[config.mk]
export PLATFORM = ihp-sg13g2
export DESIGN_NAME = data_deserializer
export DESIGN_NICKNAME = d
export VERILOG_FILES = /design/src/rtl/data_deserializer.sv
export SDC_FILE = /design/constraint.sdc
export NUM_CORES = 1
export LEC_CHECK = 0
export ABC_AREA = 0
export ABC_CLOCK_PERIOD_IN_PS = 1450
export BUFFER_PORTS_ARGS = -buffer_cell sg13g2_buf_4
export CAP_MARGIN = 25
export CORE_ASPECT_RATIO = 1.4
export CORE_MARGIN = 20
export CORE_UTILIZATION = 45
export DETAILED_ROUTE_END_ITERATION = 10
export PLACE_DENSITY = 0.68
export SLEW_MARGIN = 20
export SYNTH_ARGS = -nofsm -noshare
export SYNTH_HDL_FRONTEND = slang
export SYNTH_SLANG_ARGS = --single-unit
[constraint.sdc]
create_clock -name clk -period 1.45 [get_ports clk]
set_input_delay 0.0725 -clock clk [delete_from_list [all_inputs] [get_ports clk]]
set_output_delay 0.0725 -clock clk [all_outputs]
set_load 0.02 [all_outputs]
[src/rtl/data_deserializer.sv]
// Serial frame deserializer: start/channel/16 data bits MSB first/stop, into a 4-entry FIFO.
// Optional saturating error counter on the err_count port when DESER_ERR_CNT_EN is defined.
//
// state   | meaning
// IDLE    | waiting for a start bit (in_bit=1)
// CHANNEL | sampling the channel tag bit
// DATA    | shifting in 16 data bits, MSB first
// STOP    | checking the stop bit (0 = good frame)
// RESYNC  | after a bad stop bit, waiting for the line to go low
module data_deserializer (
    input  logic        clk,
    input  logic        reset,
    input  logic        in_bit,
    output logic [15:0] out_data,
    output logic        out_channel,
    output logic        out_valid,
    input  logic        out_ready,
    output logic        frame_error,
    output logic        overflow
`ifdef DESER_ERR_CNT_EN
    ,
    output logic [15:0] err_count
`endif
);

    typedef enum logic [2:0] {
        IDLE    = 3'd0,
        CHANNEL = 3'd1,
        DATA    = 3'd2,
        STOP    = 3'd3,
        RESYNC  = 3'd4
    } state_t;

    state_t      state;
    logic [15:0] shift;
    logic        channel;
    logic [3:0]  bit_idx;

    logic [16:0] mem [4];
    logic [1:0]  wr_ptr;
    logic [1:0]  rd_ptr;
    logic [2:0]  count;

    logic push_req;
    logic push;
    logic pop;

    // A full FIFO still accepts a word when the head is popped on the same edge.
    assign push_req    = (state == STOP) && !in_bit;
    assign pop         = out_ready && (count != 3'd0);
    assign push        = push_req && ((count != 3'd4) || pop);

    assign out_valid   = (count != 3'd0);
    assign out_data    = mem[rd_ptr][15:0];
    assign out_channel = mem[rd_ptr][16];

    always_ff @(posedge clk) begin
        if (reset) begin
            state       <= IDLE;
            shift       <= 16'd0;
            channel     <= 1'b0;
            bit_idx     <= 4'd0;
            frame_error <= 1'b0;
            overflow    <= 1'b0;
        end else begin
            frame_error <= 1'b0;
            overflow    <= 1'b0;
            case (state)
                IDLE: begin
                    if (in_bit)
                        state <= CHANNEL;
                end
                CHANNEL: begin
                    channel <= in_bit;
                    bit_idx <= 4'd15;
                    state   <= DATA;
                end
                DATA: begin
                    shift[bit_idx] <= in_bit;
                    bit_idx        <= bit_idx - 4'd1;
                    if (bit_idx == 4'd0)
                        state <= STOP;
                end
                STOP: begin
                    if (in_bit) begin
                        frame_error <= 1'b1;
                        state       <= RESYNC;
                    end else begin
                        overflow <= !push;
                        state    <= IDLE;
                    end
                end
                RESYNC: begin
                    if (!in_bit)
                        state <= IDLE;
                end
                default: state <= IDLE;
            endcase
        end
    end

    always_ff @(posedge clk) begin
        if (reset) begin
            wr_ptr <= 2'd0;
            rd_ptr <= 2'd0;
            count  <= 3'd0;
            for (int i = 0; i < 4; i++)
                mem[i] <= 17'd0;
        end else begin
            if (push) begin
                mem[wr_ptr] <= {channel, shift};
                wr_ptr      <= wr_ptr + 2'd1;
            end
            if (pop)
                rd_ptr <= rd_ptr + 2'd1;
            case ({push, pop})
                2'b10:   count <= count + 3'd1;
                2'b01:   count <= count - 3'd1;
                default: count <= count;
            endcase
        end
    end

`ifdef DESER_ERR_CNT_EN
    always_ff @(posedge clk) begin
        if (reset)
            err_count <= 16'd0;
        else if ((frame_error || overflow) && (err_count != 16'hFFFF))
            err_count <= err_count + 16'd1;
    end
`endif

endmodule

==> flow_metrics.py, run 1 <==
metrics = {
    "clock_network": {
        "clockRootBuffer": "buf_8",
        "tritoncts": "built",
        "htreeDepth": 4,
        "clkTransAtPathRegs_ns": 0.03,
        "clkLatencyLatePin_ns": 0.31,
        "cts_made_buffers": 17,
        "clkSinkCount": 103,
        "clock_path_buffers": 2,
    },
    "yosys": {
        "synth_top_area_share_pct": 51.5,
        "synthTopCellsByArea": "dfrbpq_1 51%, mux2_1 16%, nor2b_1 8.2%",
        "ys_seq_area_share_pct": 51.5,
        "ys_types": 30,
        "yosys_warnings": 1,
        "syn_area_um2": 9800,
        "yosysTopAreaCell": "dfrbpq_1",
        "syn_area_per_cell_um2": 20.8,
        "synth_cells": 472,
        "synthFlopType": "dfrbpq_1",
        "ys_seq_elements": 103,
    },
    "global_route": {
        "grt_overflow": 0,
        "grt_max_degree": 17,
        "antenna_found_initial": 0,
        "grt_use_total_pct": 6.51,
        "grt_pass1_wl_mm": 25.6,
        "grt_pass1_vias": 3945,
    },
    "detailed_routing": {
        "drt_iter0_drc": 136,
        "wl_per_cell_um": 25.0,
        "drt_pass1_iterations": 4,
        "drc_errors": 0,
        "drt_wl_total_mm": 16.1,
        "drtAntennaViolNets": 0,
        "via_per_inst": 5.69,
        "num_vias": 3656,
    },
    "cells_and_area": {
        "final_cell_mix": "103 x tiehi, 102 x dfrbpq_1, 89 x nor2b_1",
        "finalInstanceArea_um2": 11700,
        "area_growth_pct": 19.8,
        "drive_gt1_share_pct": 8.09,
        "nNetsFinal": 640,
        "fillers": 1119,
        "antenna_cells": 0,
        "layout_commonest_cell": "tiehi",
        "layoutNonFillerInstCount": 643,
    },
    "sta": {
        "drv_slew": 0,
        "min_period_ns": 1.29,
        "worst_slew_pin_slew_ns": 0.318,
        "fmax_mhz": 774,
        "finalClockSkew_ns": 0.0156,
        "min_period_over_period_pct": 89.1,
        "setup_viol": 0,
        "fin_setup_tns_ns": 0,
        "hold_viol": 0,
        "layout_setup_ws_ns": 0.158,
        "slew_headroom_pct": 87.3,
        "rsz0062_at_grt": "false",
        "drv_fanout": 1,
    },
    "floorplanning": {
        "die_h_um": 215,
        "die_w_um": 165,
        "dieArea_um2": 35400,
        "start_util_pct": 46.3,
        "rows": 45,
        "core_area_um2": 21100,
        "tapcell.inserted": 0,
        "ios": 24,
    },
    "setup_path": {
        "ff2ff_path_depth": 5,
        "worstPathCellList": "nor2b_1 > buf_1 > nand2_1 > nor4_1 > mux2_1",
        "end_kind": "register",
        "r2r_slack_ns": 0.16,
        "crit_arrival_ns": 1.48,
        "crit_slowest_cell": "nor4_1",
        "critPathRequiredTime_ns": 1.64,
        "crit_end": "mem[3][16]",
        "crit_cells": 5,
        "path_max_fanout": 6,
        "critPathBufInv": 1,
        "rr_startpoint": "state[1]",
        "r2r_end": "mem[3][16]",
        "cp-startpoint": "state[1]",
        "critPathLaunchType": "register",
        "critical-path-max-stage-delay_ns": 0.25,
        "path_class": "register to register",
        "crit_family": "simple AND/OR/NAND/NOR gates",
    },
    "power": {
        "ir_drop_uv": 9170,
        "p_leak_nw": 655,
        "powerDensity_nw_per_um2": 572,
    },
    "hold_path": {
        "hp-class": "primary input to register",
        "hold_path_depth": 3,
    },
    "placement": {
        "hpwl_mm": 12.1,
        "placed_cells": 614,
        "dpl-instance-area_um2": 10900,
        "place_ws_ns": 0.149,
        "portBuffers": 23,
        "gp_congestion": 0.501,
    },
    "outcome": {
        "failed_checks": "max-fanout violations",
        "status": "finished, violations left",
    },
    "run": {
        "max_cap_violations": 0,
    },
}
-- worst min path at each step --
stage / start / endpoint / slack (ns)
final: in_bit / frame_error / 0.04
after global placement: reset / wr_ptr[0] / 0.25
after floorplan: in_bit / frame_error / 0.20
after detailed placement: reset / wr_ptr[0] / 0.24
after CTS: in_bit / frame_error / 0.03
after global routing: in_bit / count[1] / 0.04
-- cell type report --
class                   count  area (um2)  share of cell area, %
flip-flops and latches    103        5050                   43.0
multi-input cells         314        4220                   35.9
repair buffers             86         867                   7.39
clock buffers              17         749                   6.38
tie cells                 103         748                   6.37
inverters                  11        59.9                  0.510
clock inverters             9        49.0                  0.417
-- report_power, final --
part / internal [W] / switching (W)
sequential: 0.00389 / 0.0000341
combinational: 0.0000905 / 0.000181
clock: 0.00167 / 0.000839
-- kinds of logic after synthesis --
family	after synthesis	synth area share, %
AND/OR/NAND/NOR	187	17.9
flip-flops	103	51.5
buffers and inverters	54	5.42
other	1	0.0740
AO/OA/AOI/OAI	21	2.15
XOR/XNOR	3	0.444
multiplexers	103	22.5
-- routing by layer --
metal   routed length, um  GRT usage (%)  part of all wire [%]  vias up
Metal5                  0              0                     0        -
Metal3               6540           9.51                    41       58
Metal1                  -              -                     -     1980
Metal4                337          0.397                   2.1        0
Metal2               9230           17.0                    57     1618
-- worst min-delay path, stage by stage --
cell and delay (ns):
buf_4 0.07, inv_1 0.07, nor3_1 0.08
-- cell usage after synthesis (7+ instances only) --
cell type,instances
a21oi_1,8
mux4_1,17
nand2_1,8
nor2_1,17
dfrbpq_1,103
o21ai_1,8
nand3_1,12
nor3_1,22
nor4_1,11
buf_1,24
inv_1,11
mux2_1,86
buf_4,7
and3_1,16
nor2b_1,89
-- repair_timing --
action | CTS | global route
endpoints found under the hold margin | 1 | 0
setup buffers | 0 | 2
pin swaps | 0 | 1
endpoints found under the setup margin | 1 | 6
gates cloned | 0 | 0
resized for setup | 1 | 0
hold buffers | 1 | 0
-- metrics by stage --
step	total power, W	hold slack (ns)	utilization, %
2_1_floorplan	0.00415	0.200	-
3_3_place_gp	0.00422	0.246	51.5
3_5_place_dp	0.00423	0.242	51.5
4_1_cts	0.00675	0.0323	55.4
5_1_grt	0.00691	0.0351	55.5
6_report	0.00671	0.0382	55.5
-- flip-flops by register name, summed over array words and instances, names as in the netlist, named ones only --
register,count
rd_ptr,2
bit_idx,4
wr_ptr,2
frame_error,1
state,3
count,3
overflow,1
mem,68
channel,1
shift,16
Note: power is estimated with default switching activity, not from simulation.
==> inputs of run 2 (changes only) <==
Settings changed: MAX_ROUTING_LAYER set to Metal4.
==> run 2 against run 1 <==
  * Largest power group unchanged
  * Total power barely moved
  * The run still ends with max-fanout violations unresolved
  * Critical endpoint unchanged
  * First-iteration DRC count shrank 2.9%
  * Critical path depth did not move
  * Global-route usage grew 2.5 points
  * Clock power about the same
  * Register-to-register slack gained 0.02 ns
==> flow_metrics.py, run 2 (same netlist as run 1, synthesis figures left out) <==
metrics = {
    "outcome": {
        "status": "finished, violations left",
        "failed_checks": "max-fanout violations",
    },
    "power": {
        "seq_power_share_pct": 58.6,
        "ir_drop_uv": 9180,
        "clock_power_share_pct": 37.4,
        "p_comb_share_pct": 4.0,
        "p_sw_share_pct": 15.6,
        "p_leak_nw": 655,
        "internal-power_w": 0.00566,
        "powerDensity_nw_per_um2": 571,
        "p_switching_w": 0.00105,
    },
    "cells_and_area": {
        "drive_gt1_share_pct": 8.09,
        "largest_register_ffs": 68,
        "final_cell_mix": "103 x tiehi, 102 x dfrbpq_1, 89 x nor2b_1",
        "largest_register": "mem",
        "fin_util_pct": 55.5,
        "nNetsFinal": 640,
        "fillers": 1119,
        "area_growth_pct": 19.8,
        "antenna_cells": 0,
        "finalInstanceArea_um2": 11700,
        "top_regs": "mem: 68 flops, shift: 16 flops, bit_idx: 4 flops",
        "layout_commonest_cell": "tiehi",
    },
    "setup_path": {
        "critPathRequiredTime_ns": 1.64,
        "critPathLaunchType": "register",
        "path_max_fanout": 6,
        "r2r_slack_ns": 0.17,
        "cp-startpoint": "state[1]",
        "end_kind": "register",
        "r2r_end": "mem[3][16]",
        "ff2ff_path_depth": 5,
        "rr_startpoint": "state[1]",
        "crit_arrival_ns": 1.47,
        "path_class": "register to register",
        "crit_end": "mem[3][16]",
    },
    "sta": {
        "drv_slew": 0,
        "setup_viol": 0,
        "min_period_over_period_pct": 88.0,
        "hold_viol": 0,
        "min_period_ns": 1.28,
        "rsz0062_at_grt": "false",
        "slew_headroom_pct": 87.6,
        "worst_slew_pin_slew_ns": 0.311,
        "fmax_mhz": 784,
        "fin_setup_tns_ns": 0,
        "finalClockSkew_ns": 0.0156,
        "layout_setup_ws_ns": 0.174,
        "drv_fanout": 1,
        "timing.hold.ws_ns": 0.0363,
    },
    "placement": {
        "portBuffers": 23,
        "dpl-instance-area_um2": 10900,
        "hpwl_mm": 12.1,
        "place_ws_ns": 0.149,
        "gp_congestion": 0.618,
    },
    "global_route": {
        "grt_pass1_wl_mm": 25.7,
        "grt_pass1_vias": 3954,
        "grt_overflow": 0,
        "grt_max_degree": 17,
        "grt_use_total_pct": 8.99,
        "antenna_found_initial": 0,
    },
    "detailed_routing": {
        "drc_errors": 0,
        "dr_wl_metal3_mm": 6.50,
        "wl_metal2_mm": 9.02,
        "via_per_inst": 5.66,
        "wl_metal4_um": 517,
        "drtAntennaViolNets": 0,
        "drt_iter0_drc": 132,
        "wl_per_cell_um": 25.0,
        "drt_wl_total_mm": 16.0,
        "num_vias": 3640,
        "drt_pass1_iterations": 5,
    },
    "floorplanning": {
        "tapcell.inserted": 0,
        "start_util_pct": 46.3,
        "rows": 45,
        "ios": 24,
        "die_h_um": 215,
        "die_w_um": 165,
        "dieArea_um2": 35400,
        "core_area_um2": 21100,
    },
    "clock_network": {
        "tritoncts": "built",
        "clockRootBuffer": "buf_8",
        "clkTransAtPathRegs_ns": 0.03,
        "clkLatencyLatePin_ns": 0.31,
        "clock_path_buffers": 2,
        "htreeDepth": 4,
        "cts_made_buffers": 17,
        "clkSinkCount": 103,
    },
    "run": {
        "max_cap_violations": 0,
    },
    "hold_path": {
        "hp-class": "primary input to register",
    },
}
run 2: cell counts in the layout (fill, tap and decap cells not counted):
No cell type changed its count.
run 2: worst min path at each step:
stage | from | end | cells past startpoint
final | in_bit | frame_error | 3
after detailed placement | reset | wr_ptr[0] | 2
after global routing | in_bit | count[1] | 4
after floorplan | in_bit | frame_error | 2
after global placement | reset | wr_ptr[0] | 2
after CTS | in_bit | frame_error | 3
run 2: worst max-delay path, stage by stage (launching register included):
cell	delay, ns
dfrbpq_1	0.23
nor2b_1	0.17
buf_1	0.16
nand2_1	0.22
nor4_1	0.25
mux2_1	0.15
run 2: layout make-up:
class / count / area, um2 / share of cell area (%)
clock buffer: 17 / 749 / 6.38
inverter: 11 / 59.9 / 0.510
timing repair buffer: 86 / 867 / 7.39
multi-input combinational: 314 / 4220 / 35.9
clock inverter: 9 / 49.0 / 0.417
tie: 103 / 748 / 6.37
sequential: 103 / 5050 / 43.0
run 2: per-layer routing:
layer   vias to the layer above  track usage, %  share of wire (%)
Metal5                        -               -                  0
Metal4                        0           0.397                3.2
Metal3                       58            9.55                 41
Metal2                     1600            16.9                 56
Metal1                     1982               -                  -
run 2: metrics by stage:
step	std cells	power, W
after global placement	614	0.00422
after global routing	643	0.00691
after floorplan	574	0.00415
after CTS	641	0.00675
after detailed placement	614	0.00423
final	643	0.00670
run 2: power groups by stage:
stage | sequential [W] | clock, W | combinational [W]
floorplan | 0.00394 | 0 | 0.000212
CTS | 0.00393 | 0.00256 | 0.000267
global placement | 0.00396 | 0 | 0.000255
finish | 0.00393 | 0.00250 | 0.000271
global route | 0.00393 | 0.00268 | 0.000304
detailed placement | 0.00396 | 0 | 0.000263
run 2: timing repair:
action                                  in CTS  in global routing
endpoints found under the setup margin       1                  6
hold endpoints to repair                     1                  0
gates resized for setup                      1                  0
setup buffers                                0                  2
hold buffers                                 1                  0
cloned                                       0                  0
pin swaps                                    0                  1
==> inputs of run 3 (changes only) <==
Settings changed: REMOVE_ABC_BUFFERS set to 1, SETUP_SLACK_MARGIN set to 0.1.
==> run 3 against run 2 <==
  * The run still ends with max-fanout violations unresolved
  * Sequential share of layout area about the same
  * Wire length decreased by 3.1%
  * Register-to-register slack about the same
  * Final area decreased by 0.11%
  * Utilization decreased by 0.060 points
  * Clock-buffer cell count unchanged
  * Maximum frequency increased by 0.23%
  * First-iteration DRC count increased by 32%
  * Via count decreased by 0.27%
  * Non-clock buffer count decreased by 2
  * Largest power group unchanged
==> flow_metrics.py, run 3 (same netlist as run 1, synthesis figures left out) <==
metrics = {
    "power": {
        "p_comb_share_pct": 3.8,
        "internal-power_w": 0.00565,
        "clock_power_share_pct": 37.4,
        "p_leak_nw": 658,
        "ir_drop_uv": 6280,
        "p_sw_share_pct": 15.4,
        "powerDensity_nw_per_um2": 570,
        "p_switching_w": 0.00103,
        "seq_power_share_pct": 58.7,
    },
    "setup_path": {
        "r2r_slack_ns": 0.18,
        "ff2ff_path_depth": 7,
        "path_max_fanout": 8,
        "crit_arrival_ns": 1.45,
        "path_class": "register to register",
        "end_kind": "register",
        "rr_startpoint": "count[0]",
        "r2r_end": "mem[0][4]",
        "critPathLaunchType": "register",
        "critPathRequiredTime_ns": 1.63,
    },
    "cells_and_area": {
        "drive_gt1_share_pct": 8.42,
        "largest_register_ffs": 68,
        "area_growth_pct": 19.6,
        "antenna_cells": 0,
        "final_cell_mix": "103 x dfrbpq_1, 103 x tiehi, 89 x nor2b_1",
        "nNetsFinal": 638,
        "top_regs": "mem: 68 flops, shift: 16 flops, bit_idx: 4 flops",
        "fin_util_pct": 55.4,
        "largest_register": "mem",
    },
    "clock_network": {
        "clkTransAtPathRegs_ns": 0.03,
        "clkSinkCount": 103,
        "clockRootBuffer": "buf_8",
        "clkLatencyLatePin_ns": 0.30,
        "cts_hold_buffers": 0,
        "htreeDepth": 4,
        "cts_made_buffers": 17,
        "clock_path_buffers": 2,
        "tritoncts": "built",
    },
    "global_route": {
        "grt_max_degree": 17,
        "grt_overflow": 0,
        "grt_use_total_pct": 8.67,
        "grt_pass1_wl_mm": 24.9,
        "grt_pass1_vias": 3884,
        "grtUsagemetal3_pct": 8.63,
        "use_metal2_pct": 17.4,
        "antenna_found_initial": 0,
        "use_metal4_pct": 0,
        "top_usage_layer": "Metal2",
    },
    "placement": {
        "place_ws_ns": 0.00478,
        "portBuffers": 23,
        "gp_congestion": 0.578,
        "hpwl_mm": 11.9,
    },
    "outcome": {
        "status": "finished, violations left",
        "failed_checks": "max-fanout violations",
    },
    "floorplanning": {
        "tapcell.inserted": 0,
        "ios": 24,
        "core_area_um2": 21100,
        "rows": 45,
        "die_w_um": 165,
        "die_h_um": 215,
        "start_util_pct": 46.3,
        "dieArea_um2": 35400,
    },
    "hold_path": {
        "hold_path_depth": 3,
        "holdCritStartpoint": "in_bit",
        "hp-class": "primary input to register",
        "hold_end": "frame_error",
    },
    "detailed_routing": {
        "drt_iter0_drc": 174,
        "num_vias": 3630,
        "drt_pass1_iterations": 4,
        "drt_wl_total_mm": 15.5,
        "wl_per_cell_um": 24.2,
        "drc_errors": 0,
        "via_per_inst": 5.66,
        "drtAntennaViolNets": 0,
    },
    "sta": {
        "worst_slew_pin_slew_ns": 0.298,
        "hold_viol": 0,
        "timing.hold.ws_ns": 0.0271,
        "drv_slew": 0,
        "fmax_mhz": 785,
        "min_period_ns": 1.27,
        "setup_viol": 0,
        "min_period_over_period_pct": 87.8,
        "drv_fanout": 1,
        "finalClockSkew_ns": 0.00587,
        "rsz0062_at_grt": "true",
        "slew_headroom_pct": 88.1,
        "layout_setup_ws_ns": 0.177,
    },
    "run": {
        "max_cap_violations": 0,
    },
}
-- run 3: cell count changes in the layout (fill, tap and decap cells not counted) --
cell,change
buf_4,+4
buf_8,-1
dfrbpq_1,+1
dlygate4sd3_1,-1
dfrbpq_2,-1
buf_1,-4
-- run 3: cell type report --
class / count / area, um2
multi-input cells: 314 / 4220
clock buffers: 17 / 749
tie cells: 103 / 748
clock inverters: 9 / 49.0
flip-flops and latches: 103 / 5050
fillers: 1117 / 9420
repair buffers: 84 / 856
inverters: 11 / 59.9
-- run 3: metal layers --
layer	routed length [um]	vias to the layer above
Metal5	0	-
Metal1	-	1978
Metal3	5930	52
Metal2	9320	1600
Metal4	294	0
-- run 3: how the worst max path moves through the flow --
stage              from         to  slack (ns)  cells past startpoint
2_1_floorplan  state[1]  mem[2][0]       -0.52                      4
3_3_place_gp   state[0]  mem[2][4]        0.05                      5
3_5_place_dp   state[0]  mem[2][6]       0.005                      5
4_1_cts        count[0]  mem[0][4]        0.11                      6
5_1_grt        state[2]   shift[0]        0.05                      6
6_report       count[0]  mem[0][4]        0.18                      7
-- run 3: repair_timing --
action / CTS / global route
pin swaps: 1 / 3
cloned: 0 / 0
setup buffers: 1 / 6
endpoints found under the setup margin: 17 / 54
gates resized for setup: 0 / 0
-- run 3: power groups by stage --
stage / Combinational, W / Sequential (W) / Clock [W]
2_1_floorplan: 0.000143 / 0.00397 / 0
3_3_place_gp: 0.000243 / 0.00396 / 0
3_5_place_dp: 0.000246 / 0.00396 / 0
4_1_cts: 0.000247 / 0.00392 / 0.00255
5_1_grt: 0.000285 / 0.00393 / 0.00265
6_report: 0.000255 / 0.00393 / 0.00250
-- run 3: through the flow --
stage / total power (W) / instances / instance area (um2) / TNS, ns
finish: 0.00668 / 641 / 11700 / 0
global route: 0.00686 / 641 / 11700 / 0
CTS: 0.00672 / 635 / 11700 / 0
detailed placement: 0.00421 / 608 / 10900 / 0
global placement: 0.00420 / 608 / 10900 / 0
floorplan: 0.00411 / 531 / 10100 / -29.06
-- run 3: critical path: stages (launching register included) --
cell and delay, ns:
dfrbpq_1 0.20, nor2_1 0.12, nand3_1 0.10, buf_4 0.11, nand3_1 0.04, buf_1 0.20, buf_4 0.20, mux2_1 0.17
